==> src/rtl/prio_request_arbiter_pkg.sv <==
// Shared types and helpers for the prio_request_arbiter slice.
// PRIO_ROUND_ROBIN_EN selects round-robin instead of fixed priority.
package prio_pkg;

    typedef enum logic {
        IDLE  = 1'b0,
        GRANT = 1'b1
    } prio_state_t;

    function automatic int prio_addr_w(input int n);
        int w;
        w = $clog2(n);
        return (w < 1) ? 1 : w;
    endfunction

endpackage

==> src/rtl/prio_request_arbiter_select.sv <==
// Combinational winner search over a candidate vector, starting at 'start'.
// PRIO_ROUND_ROBIN_EN: ascending wrap from start; otherwise descending wrap from start.
module prio_select
    import prio_pkg::*;
#(
    parameter int N_REQ  = 8,
    parameter int ADDR_W = prio_addr_w(N_REQ)
) (
    input  logic [N_REQ-1:0]  vec,
    input  logic [ADDR_W-1:0] start,
    output logic [ADDR_W-1:0] index,
    output logic              found
);

    // Walk offsets from farthest to nearest so the nearest hit is the last write.
    always_comb begin
        index = '0;
        found = |vec;
        for (int i = N_REQ - 1; i >= 0; i--) begin
            int                pos;
            logic [ADDR_W-1:0] p;
`ifdef PRIO_ROUND_ROBIN_EN
            pos = int'(start) + i;
            if (pos >= N_REQ) pos = pos - N_REQ;
`else
            pos = int'(start) - i;
            if (pos < 0) pos = pos + N_REQ;
`endif
            p = ADDR_W'(pos);
            if (vec[p]) index = p;
        end
    end

endmodule

==> src/rtl/prio_request_arbiter.sv <==
// Registered request arbiter: sticky rising-edge capture, one held grant at a time.
// PRIO_ROUND_ROBIN_EN enables round-robin selection with a 'last' pointer.
module prio_request_arbiter
    import prio_pkg::*;
#(
    parameter int N_REQ  = 8,
    parameter int ADDR_W = prio_addr_w(N_REQ)
) (
    input  logic              clk,
    input  logic              reset,
    input  logic              enable,
    input  logic [N_REQ-1:0]  req,
    input  logic [N_REQ-1:0]  mask,
    input  logic              ack,
    output logic              valid,
    output logic [ADDR_W-1:0] address,
    output logic              any_pending,
    output logic [N_REQ-1:0]  pending_out,
    output logic              overrun
);

    prio_state_t       state_q, state_d;
    logic [ADDR_W-1:0] address_q, address_d;
    logic [N_REQ-1:0]  pending_q, pending_d;
    logic [N_REQ-1:0]  req_q;
    logic              any_pending_q, any_pending_d;
    logic              overrun_q, overrun_d;

    logic [N_REQ-1:0]  rise_w;
    logic [N_REQ-1:0]  clr_w;
    logic [N_REQ-1:0]  cand_w;
    logic [ADDR_W-1:0] start_w;
    logic [ADDR_W-1:0] sel_index_w;
    logic              sel_found_w;
    logic              accept_w;

    assign accept_w = (state_q == GRANT) && ack;
    assign cand_w   = pending_q & ~mask;

`ifdef PRIO_ROUND_ROBIN_EN
    logic [ADDR_W-1:0] last_q, last_d;

    assign last_d  = accept_w ? address_q : last_q;
    assign start_w = (last_q == ADDR_W'(N_REQ - 1)) ? '0 : last_q + ADDR_W'(1);

    always_ff @(posedge clk) begin
        if (reset) last_q <= ADDR_W'(N_REQ - 1);
        else       last_q <= last_d;
    end
`else
    assign start_w = ADDR_W'(N_REQ - 1);
`endif

    prio_select #(
        .N_REQ (N_REQ),
        .ADDR_W(ADDR_W)
    ) u_select (
        .vec  (cand_w),
        .start(start_w),
        .index(sel_index_w),
        .found(sel_found_w)
    );

    always_comb begin
        rise_w = req & ~req_q;
        clr_w  = '0;
        if (accept_w) clr_w = {{(N_REQ - 1){1'b0}}, 1'b1} << address_q;
        // A rise on the bit being acked re-arms it: set beats clear.
        pending_d     = (pending_q & ~clr_w) | rise_w;
        overrun_d     = |(rise_w & pending_q & ~clr_w);
        any_pending_d = |(pending_d & ~mask);

        state_d   = state_q;
        address_d = address_q;
        case (state_q)
            IDLE: begin
                if (enable && sel_found_w) begin
                    state_d   = GRANT;
                    address_d = sel_index_w;
                end
            end
            GRANT: begin
                if (ack) state_d = IDLE;
            end
            default: state_d = IDLE;
        endcase
    end

    // During reset req_q tracks req, so a line held high through reset is not seen as a rise.
    always_ff @(posedge clk) begin
        if (reset) begin
            state_q       <= IDLE;
            address_q     <= '0;
            pending_q     <= '0;
            req_q         <= req;
            any_pending_q <= 1'b0;
            overrun_q     <= 1'b0;
        end else begin
            state_q       <= state_d;
            address_q     <= address_d;
            pending_q     <= pending_d;
            req_q         <= req;
            any_pending_q <= any_pending_d;
            overrun_q     <= overrun_d;
        end
    end

    assign valid       = (state_q == GRANT);
    assign address     = address_q;
    assign any_pending = any_pending_q;
    assign pending_out = pending_q;
    assign overrun     = overrun_q;

endmodule

==> config.mk <==
export PLATFORM = asap7
export DESIGN_NAME = prio_request_arbiter
export DESIGN_NICKNAME = d
export VERILOG_FILES = /design/src/rtl/prio_request_arbiter_pkg.sv /design/src/rtl/prio_request_arbiter_select.sv /design/src/rtl/prio_request_arbiter.sv
export SDC_FILE = /design/constraint.sdc
export NUM_CORES = 1
export LEC_CHECK = 0
export BUFFER_PORTS_ARGS = -buffer_cell BUFx4_ASAP7_75t_R
export CORE_MARGIN = 1
export CORE_UTILIZATION = 50
export CORNER = TC
export CTS_CLUSTER_SIZE = 24
export DETAILED_ROUTE_END_ITERATION = 6
export GPL_ROUTABILITY_DRIVEN = 0
export PLACE_DENSITY = 0.8
export SLEW_MARGIN = 10
export SYNTH_ARGS = -nofsm -noshare
export SYNTH_HDL_FRONTEND = slang
export SYNTH_SLANG_ARGS = --single-unit
==> constraint.sdc <==
# times in ps, capacitances in fF
create_clock -name clk -period 410 [get_ports clk]
set_input_delay 123 -clock clk [delete_from_list [all_inputs] [get_ports clk]]
set_output_delay 123 -clock clk [all_outputs]
set_load 3 [all_outputs]
# Word-level counts from Yosys, hierarchy flattened
# Index checks and enable logic that the tools add are counted.
# W data, S select, Z words.
[classes]
shifts = 1
mux = 11
reduce_logical = 6
bitwise = 11
[op_table]
columns = ["op", "count"]
rows = [
  ["$and A8 B8 Y8", 6],
  ["$not A8 Y8", 3],
  ["$reduce_or A8 Y1", 3],
  ["$mux W3", 4],
  ["$mux W8", 1],
  ["$or A8 B8 Y8", 1],
  ["$shl A1 B3 Y8 const A", 1],
  ["$mux W2", 2],
  ["$mux W1", 3],
  ["$logic_and A1 B1 Y1", 2],
  ["$pmux W1 S2", 1],
  ["$reduce_and A2 Y1", 1],
  ["$not A1 Y1", 1],
]
[totals]
out_inout_bits = 14
ff_bits = 22
input_bits = 20

# Longest topological paths before layout
# Gate-level depths: netlist of run 1.
[depth]
ltp_word = 9
ltp_mapped = 6

# By module
# From an unflattened synthesis of run 1, not the netlist that was laid out.
[hier_totals]
cells_unflattened = 242
hier_area_um2 = 29.947
[modules_own_cells]
columns = ["module", "cells_per_inst", "seq_area_each_um2", "area_per_inst_um2", "n_inst"]
rows = [
  ["prio_request_arbiter", 118, 6.415, 15.892, 1],
  ["prio_select", 124, 0.000, 14.055, 1],
]

# Least setup slack after synthesis of run 1
# Ideal clock, no wire load.
[synth_path]
kind = "in2reg"
from = "input port mask[6]"
to = "register address_q[0], in the netlist address[0]"
stages = 5
required_ps = 389.9
setup_time_ps = 20.1
n_path_buf = 0
t_arrival_ps = 259.6
setup_slack_ps = 130.3
path_cell_list = "OA22x2 AND5x1 OR3x2 NAND2x1 OA211x2"
[synth_between]
elab_chain_cells = 5
elab_cells_between_ends = 7
cone_classes = "mux (2); bitwise (2); reduce/logical (3)"
[synth_rtl]
columns = ["element", "line", "rtl"]
rows = [
  ["start, declared", "prio_request_arbiter.sv:13", "input logic [N_REQ-1:0] mask,"],
  ["$not A8 Y8 *", "prio_request_arbiter.sv:38", "assign cand_w = pending_q & ~mask;"],
  ["$and A8 B8 Y8 *", "prio_request_arbiter.sv:38", ""],
  ["$reduce_or A8 Y1", "prio_request_arbiter_select.sv:18", "found = |vec;"],
  ["$logic_and A1 B1 Y1", "prio_request_arbiter.sv:77", "if (enable && sel_found_w) begin"],
  ["$reduce_and A2 Y1 (no source line)", "-", ""],
  ["end signal, assigned", "prio_request_arbiter.sv:100", "address_q <= address_d;"],
  ["end, declared", "prio_request_arbiter.sv:23", "logic [ADDR_W-1:0] address_q, address_d;"],
]
# Mark *: on every way between the ends. The rest lies on a longest branch, timed or not.
# A chain may end at the register's enable or synchronous reset.

# Worst setup path in the final report of run 1
[layout_path]
from = "register address_q[0], in the netlist address[0]"
to = "output port address[0]"
[layout_lines]
columns = ["element", "line", "rtl"]
rows = [
  ["end, declared", "prio_request_arbiter.sv:16", "output logic [ADDR_W-1:0] address,"],
]
# No word-level cell between the ends.

==> impl_metrics.toml, run 1 <==
[logic_synthesis]
async_flop_share = 0
ys_top_cells_by_count = "DFFHQNx1 (22), INVx1 (14), NAND2x1 (12), AO21x1 (9), AOI21x1 (8)"
yosysWarnings = 1
yosysUniqueCellTypes = 31
synth_cells = 124
ys.flop_type = "DFFHQNx1"
synth_nets = 144
synth_seq_cells = 22
yosysMostFrequentCell = "DFFHQNx1"
synth_area_leaders = "DFFHQNx1 (38%), NAND2x1 (6.3%), AO221x1 (6.1%), AOI21x1 (5.6%), AO21x1 (4.7%)"
syn_area_um2 = 16.67
avgSynthCellArea_um2 = 0.1344
synth-seq-area-share = 0.3850
synth_top_area_cell = "DFFHQNx1"
synth_top_area_share = 0.3850

[pwr]
p_leak_uw = 0.01762
power_uw = 143.3
max-vdd-ir-drop_mv = 3.734
powerDensity_nw_per_um2 = 6739

[timing]
timing.fmax_mhz = 3205
fin_skew_ps = 4.805
worst_pin_slew_ps = 71.82
hold_ws_ps = 67.44
period_share = 0.7610
grt_setup_unrepaired = "no"
hold_violations = 0
max_slew_margin = 0.7756
slew_violations = 0
finalSetupViolCount = 0
fin_crit_ps = 312.0
setup_tns_ps = 0

[outcome]
status = "complete, no violations"

[global_routing]
grt_overflow = 0
grt_pass1_wl_um = 543
grt_pass1_vias = 1284
track_usage = 0.07094
grt_max_degree = 12

[clock_network]
cts_root_buffer = "BUFx2"
path_clk_slew_ps = 37
htree_levels = 1
postCtsResizedCells = 0
tritoncts = "built"
postCtsSetupRepairBufs = 0
clockBufferDepth = 2
holdBufCountCts = 0
clkSinkCount = 22
cts_buffers = 3
clk_latency_ps = 48

[route]
wl_per_cell_um = 1.675
wl_m3_um = 159
viasPerCell = 6.565
drc = 0
wl_um = 335
wl_m4_um = 36
firstDrtPassIters = 2
wl_m2_um = 121
drt_iter0_drc = 6
ant_nets = 0
vias = 1313

[worst_hold_path]
hold_path_class = "flop to flop"
whs_path_depth = 2

[critical_path]
critPathLaunchType = "flop"
path_cells = "INVx2, BUFx4"
cp.depth = 2
rr_worst_depth = 5
worst-path-buf-inv = 2
crit_fanout = 7
worstPathArrival_ps = 189
cp-end-kind = "output pin"
critPathRequiredTime_ps = 287
slowest_delay_ps = 87
cpLargestDelayFamily = "flip-flops"
cp_slowest_cell = "DFFHQNx1"
r2r_slack_ps = 168
path_class = "flop to output pin"

[die]
core-area_um2 = 32.46
rows = 21
die_h_um = 7.773
io_pins = 34
start_util = 0.5135
chipWidth_um = 7.773
die-area_um2 = 60.42

[final_layout]
nets = 180
layout-drive-gt1-share = 0.3924
num_antenna_cells = 0
area_growth_pct = 27.56
fillers = 185

[place]
place.detailed.hpwl_um = 270.4
port_buffers = 33

[run]
drv_cap = 0
where the power goes:
part	leakage [uW]	internal [uW]	switching [uW]
combinational	0.0124	22.9	20.4
clock	0.000205	7.69	18.5
sequential	0.00501	67.7	6.03
final timing paths:
| kind | to | startpoint |
|---|---|---|
| setup / recovery | address[0] | address[0] |
| hold reg to reg | pending_out[0] | req_q[0] |
| hold / removal | pending_out[0] | req_q[0] |
| setup reg to reg | address[2] | pending_out[6] |
through the flow:
step	setup slack, ps	cell area, um^2	utilization	cells
3_3_place_gp	100.8	21.04	0.6482	197
4_1_cts	98.61	21.26	0.6550	200
3_5_place_dp	96.84	21.04	0.6482	197
5_1_grt	92.05	21.26	0.6550	200
2_1_floorplan	130.3	16.66	-	124
6_report	97.99	21.26	0.6550	200
metal layers:
| layer | track usage | part of all wire | vias to the layer above |
|---|---|---|---|
| M1 | - | - | 515 |
| M2 | 0.1434 | 0.36 | 691 |
| M3 | 0.1449 | 0.47 | 86 |
| M4 | 0.03221 | 0.11 | 21 |
| M5 | 0.02616 | 0.054 | 0 |
| M6 | 0 | 0 | 0 |
| M7 | 0 | 0 | - |
kinds of logic (layout without fill, tap and decap cells):
| group | Yosys count | in the layout | synth area share |
|---|---|---|---|
| AO/OA/AOI/OAI | 44 | 44 | 0.3351 |
| AND/OR/NAND/NOR | 38 | 38 | 0.2108 |
| flip-flops | 22 | 22 | 0.3850 |
| buffers and inverters | 20 | 54 | 0.06912 |
placed cells by master, fill, tap and decap left out, types with 2 or more instances in the layout:
cell type	n
AND3x1	4
BUFx4	33
DFFHQNx1	22
OAI22x1	2
OA21x2	2
AND4x1	2
OR2x2	3
AO21x1	9
AO221x1	7
AND2x2	6
INVx2	2
INVx1	14
NOR2x1	4
OA22x2	3
BUFx2	3
AOI21x1	8
OA211x2	3
NAND2x1	12
AND5x1	2
AOI211x1	4
OAI21x1	3
worst reg2reg max path: stages, from the launching register on:
cell	delay, ps
DFFHQNx1	73
OA22x2	42
AND5x1	25
OR3x2	47
NAND2x1	15
OA211x2	29
flip-flops by register name (all words and copies together), names as in the netlist:
name         cells
req_q            8
address          3
pending_out      8
any_pending      1
valid            1
overrun          1
area by class of cell:
cell class | count | area, um^2 | share of cell area
clock buffers | 3 | 0.2187 | 0.01029
inverters | 18 | 0.9331 | 0.04390
multi-input cells | 82 | 9.098 | 0.4280
flip-flops and latches | 22 | 6.415 | 0.3018
well taps | 42 | 1.225 | 0.05761
repair buffers | 33 | 3.368 | 0.1584
Note: power is estimated with default switching activity, not from simulation.
==> run 2: changes to the inputs <==
- ABC_AREA: unset -> 1
- CORE_UTILIZATION: 50 -> 48
- clock period: 410 -> 280 ps (I/O delays scaled with it)
==> run 2 against run 1 <==
  * Register-to-register slack worse by 110 ps
  * Synthesized cell count increased by 12%
  * Largest power group unchanged
  * Sequential power up 47%
  * Critical path depth unchanged
==> impl_metrics.toml, run 2 <==
[worst_hold_path]
whs_path_depth = 1
hold_path_class = "input port to flop"
hold_start = "req[7]"
hold_path_end = "req_q[7]"

[die]
rows = 22
die-area_um2 = 64.75
start_util = 0.4930
core-area_um2 = 35.60
io_pins = 34
die_h_um = 8.047
chipWidth_um = 8.047

[logic_synthesis]
synth_cells = 139
synth_top_area_share = 0.3654
synth_comb_area_leader = "compound AO/OA/AOI/OAI gates"
async_flop_share = 0
ys_top_cells_by_count = "DFFHQNx1 (22), NAND2x1 (19), AOI21x1 (16), INVx1 (16), OAI21x1 (12)"
synth-xor-area-share = 0
synth_area_leaders = "DFFHQNx1 (37%), AOI21x1 (11%), NAND2x1 (9.5%), OAI21x1 (8.0%), OA21x2 (6.4%)"
synth_seq_cells = 22
synth-seq-area-share = 0.3654
synth_nets = 159
synth_compound_area_frac = 0.2816
yosys.area_share.simple = 0.2658
yosysMostFrequentCell = "DFFHQNx1"
yosysUniqueCellTypes = 20
ys.flop_type = "DFFHQNx1"
syn_area_um2 = 17.55
synth_top_area_cell = "DFFHQNx1"
yosysWarnings = 1
yosys.area_share.adder = 0
avgSynthCellArea_um2 = 0.1263

[critical_path]
rr_worst_depth = 6
rr_startpoint = "valid"
reg2reg_to = "any_pending"
crit_fanout = 5
critPathLaunchType = "flop"
r2r_slack_ps = 55
cp-end-kind = "output pin"
path_class = "flop to output pin"
critPathRequiredTime_ps = 196
worstPathArrival_ps = 186

[final_layout]
area_growth_pct = 27.99
utilization = 0.6310
layout-drive-gt1-share = 0.4286
num_antenna_cells = 0
layout_common_cells = "BUFx4 (33), DFFHQNx1 (22), NAND2x1 (19), INVx1 (16), AOI21x1 (16)"
nets = 196
final_common_cell = "BUFx4"
stdcell_count = 219
fillers = 201

[timing]
max_slew_margin = 0.7075
fin_skew_ps = 4.287
grt_setup_unrepaired = "no"
slew_violations = 0
finalSetupViolCount = 0
fin_crit_ps = 270.2
period_share = 0.9649
worst_pin_slew_ps = 93.60
setup_tns_ps = 0
hold_violations = 0
timing.fmax_mhz = 3701

[clock_network]
tritoncts = "built"
postCtsSetupRepairBufs = 0
htree_levels = 1
clk_latency_ps = 48
cts_buffers = 3
path_clk_slew_ps = 38
holdBufCountCts = 0
clkSinkCount = 22
cts_root_buffer = "BUFx2"
postCtsResizedCells = 0
clockBufferDepth = 2

[global_routing]
grt_pass1_wl_um = 520
grt_pass1_vias = 1228
grt_max_degree = 13
grt_overflow = 0
track_usage = 0.06271

[route]
vias = 1207
drt_iter0_drc = 7
firstDrtPassIters = 2
wl_per_cell_um = 1.411
drc = 0
ant_nets = 0
viasPerCell = 5.511
wl_um = 309

[pwr]
max-vdd-ir-drop_mv = 2.502
powerDensity_nw_per_um2 = 9813
p_leak_uw = 0.01887

[place]
placedCellCount = 215
place.detailed.hpwl_um = 273
port_buffers = 33

[run]
drv_cap = 0

[outcome]
status = "complete, no violations"
run 2: cell count changes in the layout (fill, tap and decap cells not counted), moves of 7 or more:
| cell | change |
|---|---|
| OAI21x1 | +9 |
| AO21x1 | -8 |
| OA21x2 | +9 |
| NAND2x1 | +7 |
| AO221x1 | -7 |
| AOI21x1 | +8 |
run 2: worst max-delay path, cell delays in order, from the launching register on:
cell and delay (ps):
DFFHQNx1 87, INVx3 18, BUFx4 32
run 2: how the worst max path moves through the flow:
stage                     from         end  slack, ps  depth (start not counted)
floorplan              mask[7]  address[1]         61                          7
global placement       mask[4]  address[0]         26                          8
detailed placement     mask[4]  address[0]         23                          8
CTS                 address[1]  address[1]          9                          2
global route        address[1]  address[1]          3                          2
finish              address[1]  address[1]         10                          2
run 2: cell type report:
type | instances | area, um^2 | area share
Clock buffer | 4 | 0.3353 | 0.01493
Inverter | 27 | 1.458 | 0.06489
Multi-Input combinational cell | 89 | 9.608 | 0.4276
Sequential cell | 22 | 6.415 | 0.2855
Tap cell | 44 | 1.283 | 0.05711
Timing Repair Buffer | 33 | 3.368 | 0.1499
run 2: routing by layer:
layer	global-route usage	up-vias	wire length, um
M1	-	507	-
M3	0.1180	51	146
M6	0	0	0
M4	0.02580	19	24
M5	0.02908	0	15
M2	0.1355	630	122
M7	0	-	0
run 2: cell families after synthesis:
group | count (synthesis)
and+or+nand+nor | 46
AOI/OAI and AO/OA | 43
buffers and inverters | 28
DFF | 22
run 2: power breakdown:
group          total, uW  switching (uW)  internal [uW]
Clock               46.1            28.5           17.6
Combinational       66.8            35.9           30.9
Sequential           108            8.58           99.0
run 2: per-stage QoR:
step / hold WS, ps / setup WS [ps] / total power (uW) / instance area [um^2]
after CTS: 37.95 / 8.803 / 222.0 / 22.47
final: 38.49 / 9.834 / 220.5 / 22.47
after detailed placement: 75.28 / 22.71 / 178.9 / 22.13
after global placement: 74.97 / 25.69 / 178.0 / 22.13
after global routing: 34.13 / 3.169 / 228.3 / 22.47
after floorplan: 71.01 / 61.39 / 157.4 / 17.55
==> run 3: changes to the inputs <==
- PLACE_DENSITY: 0.8 -> 0.81
==> run 3 against run 2 <==
  * Via count down 1.7%
  * Final cell count stayed put
  * Die area is the same
  * Worst hold slack got worse by 2.4 ps
  * Highest routed layer unchanged
  * First-iteration DRC count increased by 43%
  * Register-to-register slack about the same
==> impl_metrics.toml, run 3 (same netlist as run 2, synthesis figures left out) <==
[die]
io_pins = 34
chipWidth_um = 8.047
die-area_um2 = 64.75
start_util = 0.4930
rows = 22
core-area_um2 = 35.60
die_h_um = 8.047

[route]
ant_nets = 0
wl_m2_um = 114
viasPerCell = 5.416
firstDrtPassIters = 2
wl_per_cell_um = 1.370
wl_um = 300
drt_iter0_drc = 10
wl_m3_um = 139
wl_m4_um = 25
drc = 0
vias = 1186

[clock_network]
tritoncts = "built"
clk_latency_ps = 50
path_clk_slew_ps = 42
postCtsSetupRepairBufs = 0
clockBufferDepth = 2
postCtsResizedCells = 0
clkSinkCount = 22
htree_levels = 1
holdBufCountCts = 0
cts_root_buffer = "BUFx2"
cts_buffers = 3

[global_routing]
grt_overflow = 0
grt_pass1_vias = 1229
track_usage = 0.06238
grt_max_degree = 14
grt_pass1_wl_um = 519

[final_layout]
utilization = 0.6298
area_growth_pct = 27.74
layout-drive-gt1-share = 0.4286
num_antenna_cells = 0
layout_common_cells = "BUFx4 (33), DFFHQNx1 (22), NAND2x1 (19), INVx1 (16), AOI21x1 (16)"
final_common_cell = "BUFx4"
nets = 196

[critical_path]
cpLargestDelayFamily = "flip-flops"
critPathRequiredTime_ps = 196
critPathLaunchType = "flop"
worst-path-buf-inv = 2
worstPathArrival_ps = 185
cp-end-kind = "output pin"
crit_fanout = 5
slowest_delay_ps = 87
path_cells = "INVx3, BUFx4"
path_class = "flop to output pin"
cp_slowest_cell = "DFFHQNx1"

[pwr]
p_leak_uw = 0.01881
max-vdd-ir-drop_mv = 2.680
powerDensity_nw_per_um2 = 9704

[timing]
timing.fmax_mhz = 3711
period_share = 0.9623
setup_tns_ps = 0
finalSetupViolCount = 0
fin_crit_ps = 269.5
slew_violations = 0
grt_setup_unrepaired = "no"
max_slew_margin = 0.7138
hold_violations = 0
fin_skew_ps = 5.526
worst_pin_slew_ps = 91.60

[worst_hold_path]
hold_path_class = "input port to flop"

[place]
place.detailed.hpwl_um = 269.3
port_buffers = 33

[outcome]
status = "complete, no violations"

[run]
drv_cap = 0
run 3: per-stage QoR:
stage               cells  hold slack (ps)  area, um^2  total power, uW  worst slack (ps)
floorplan             139            71.01       17.55            157.4             61.39
global placement      215            74.09       22.13            178.2             25.41
detailed placement    215            75.32       22.13            178.8             24.13
CTS                   219            36.21       22.42            218.5             10.18
global route          219            33.22       22.42            224.8             4.589
finish                219            36.10       22.42            217.6             10.55
run 3: final timing paths:
| kind | from | end | slack, ps | cells after the start |
|---|---|---|---|---|
| worst min-delay path | req[5] | req_q[5] | 36 | 1 |
| worst min register to register | address[1] | address[1] | 73 | 1 |
| worst max register to register | valid | any_pending | 56 | 6 |
| worst max-delay path | address[1] | address[1] | 11 | 2 |
run 3: area by class of cell:
class | instances | area [um^2]
Fill cell | 188 | 13.18
Multi-Input combinational cell | 89 | 9.608
Sequential cell | 22 | 6.415
Timing Repair Buffer | 33 | 3.368
Inverter | 27 | 1.458
Tap cell | 44 | 1.283
Clock buffer | 3 | 0.2187
Clock inverter | 1 | 0.07290
run 3: power breakdown:
group	internal, uW	total [uW]	switching [uW]
Clock	12.7	43.4	30.7
Combinational	30.9	66.8	35.9
Sequential	98.9	107	8.54
Total	142	218	75.1
run 3: routing by layer:
metal	share of wire	vias to the layer above	GRT usage
M1	-	507	-
M2	0.38	597	0.1326
M3	0.46	61	0.1185
M4	0.083	21	0.02454
M5	0.067	0	0.03106
M6	0	0	0
M7	0	-	0
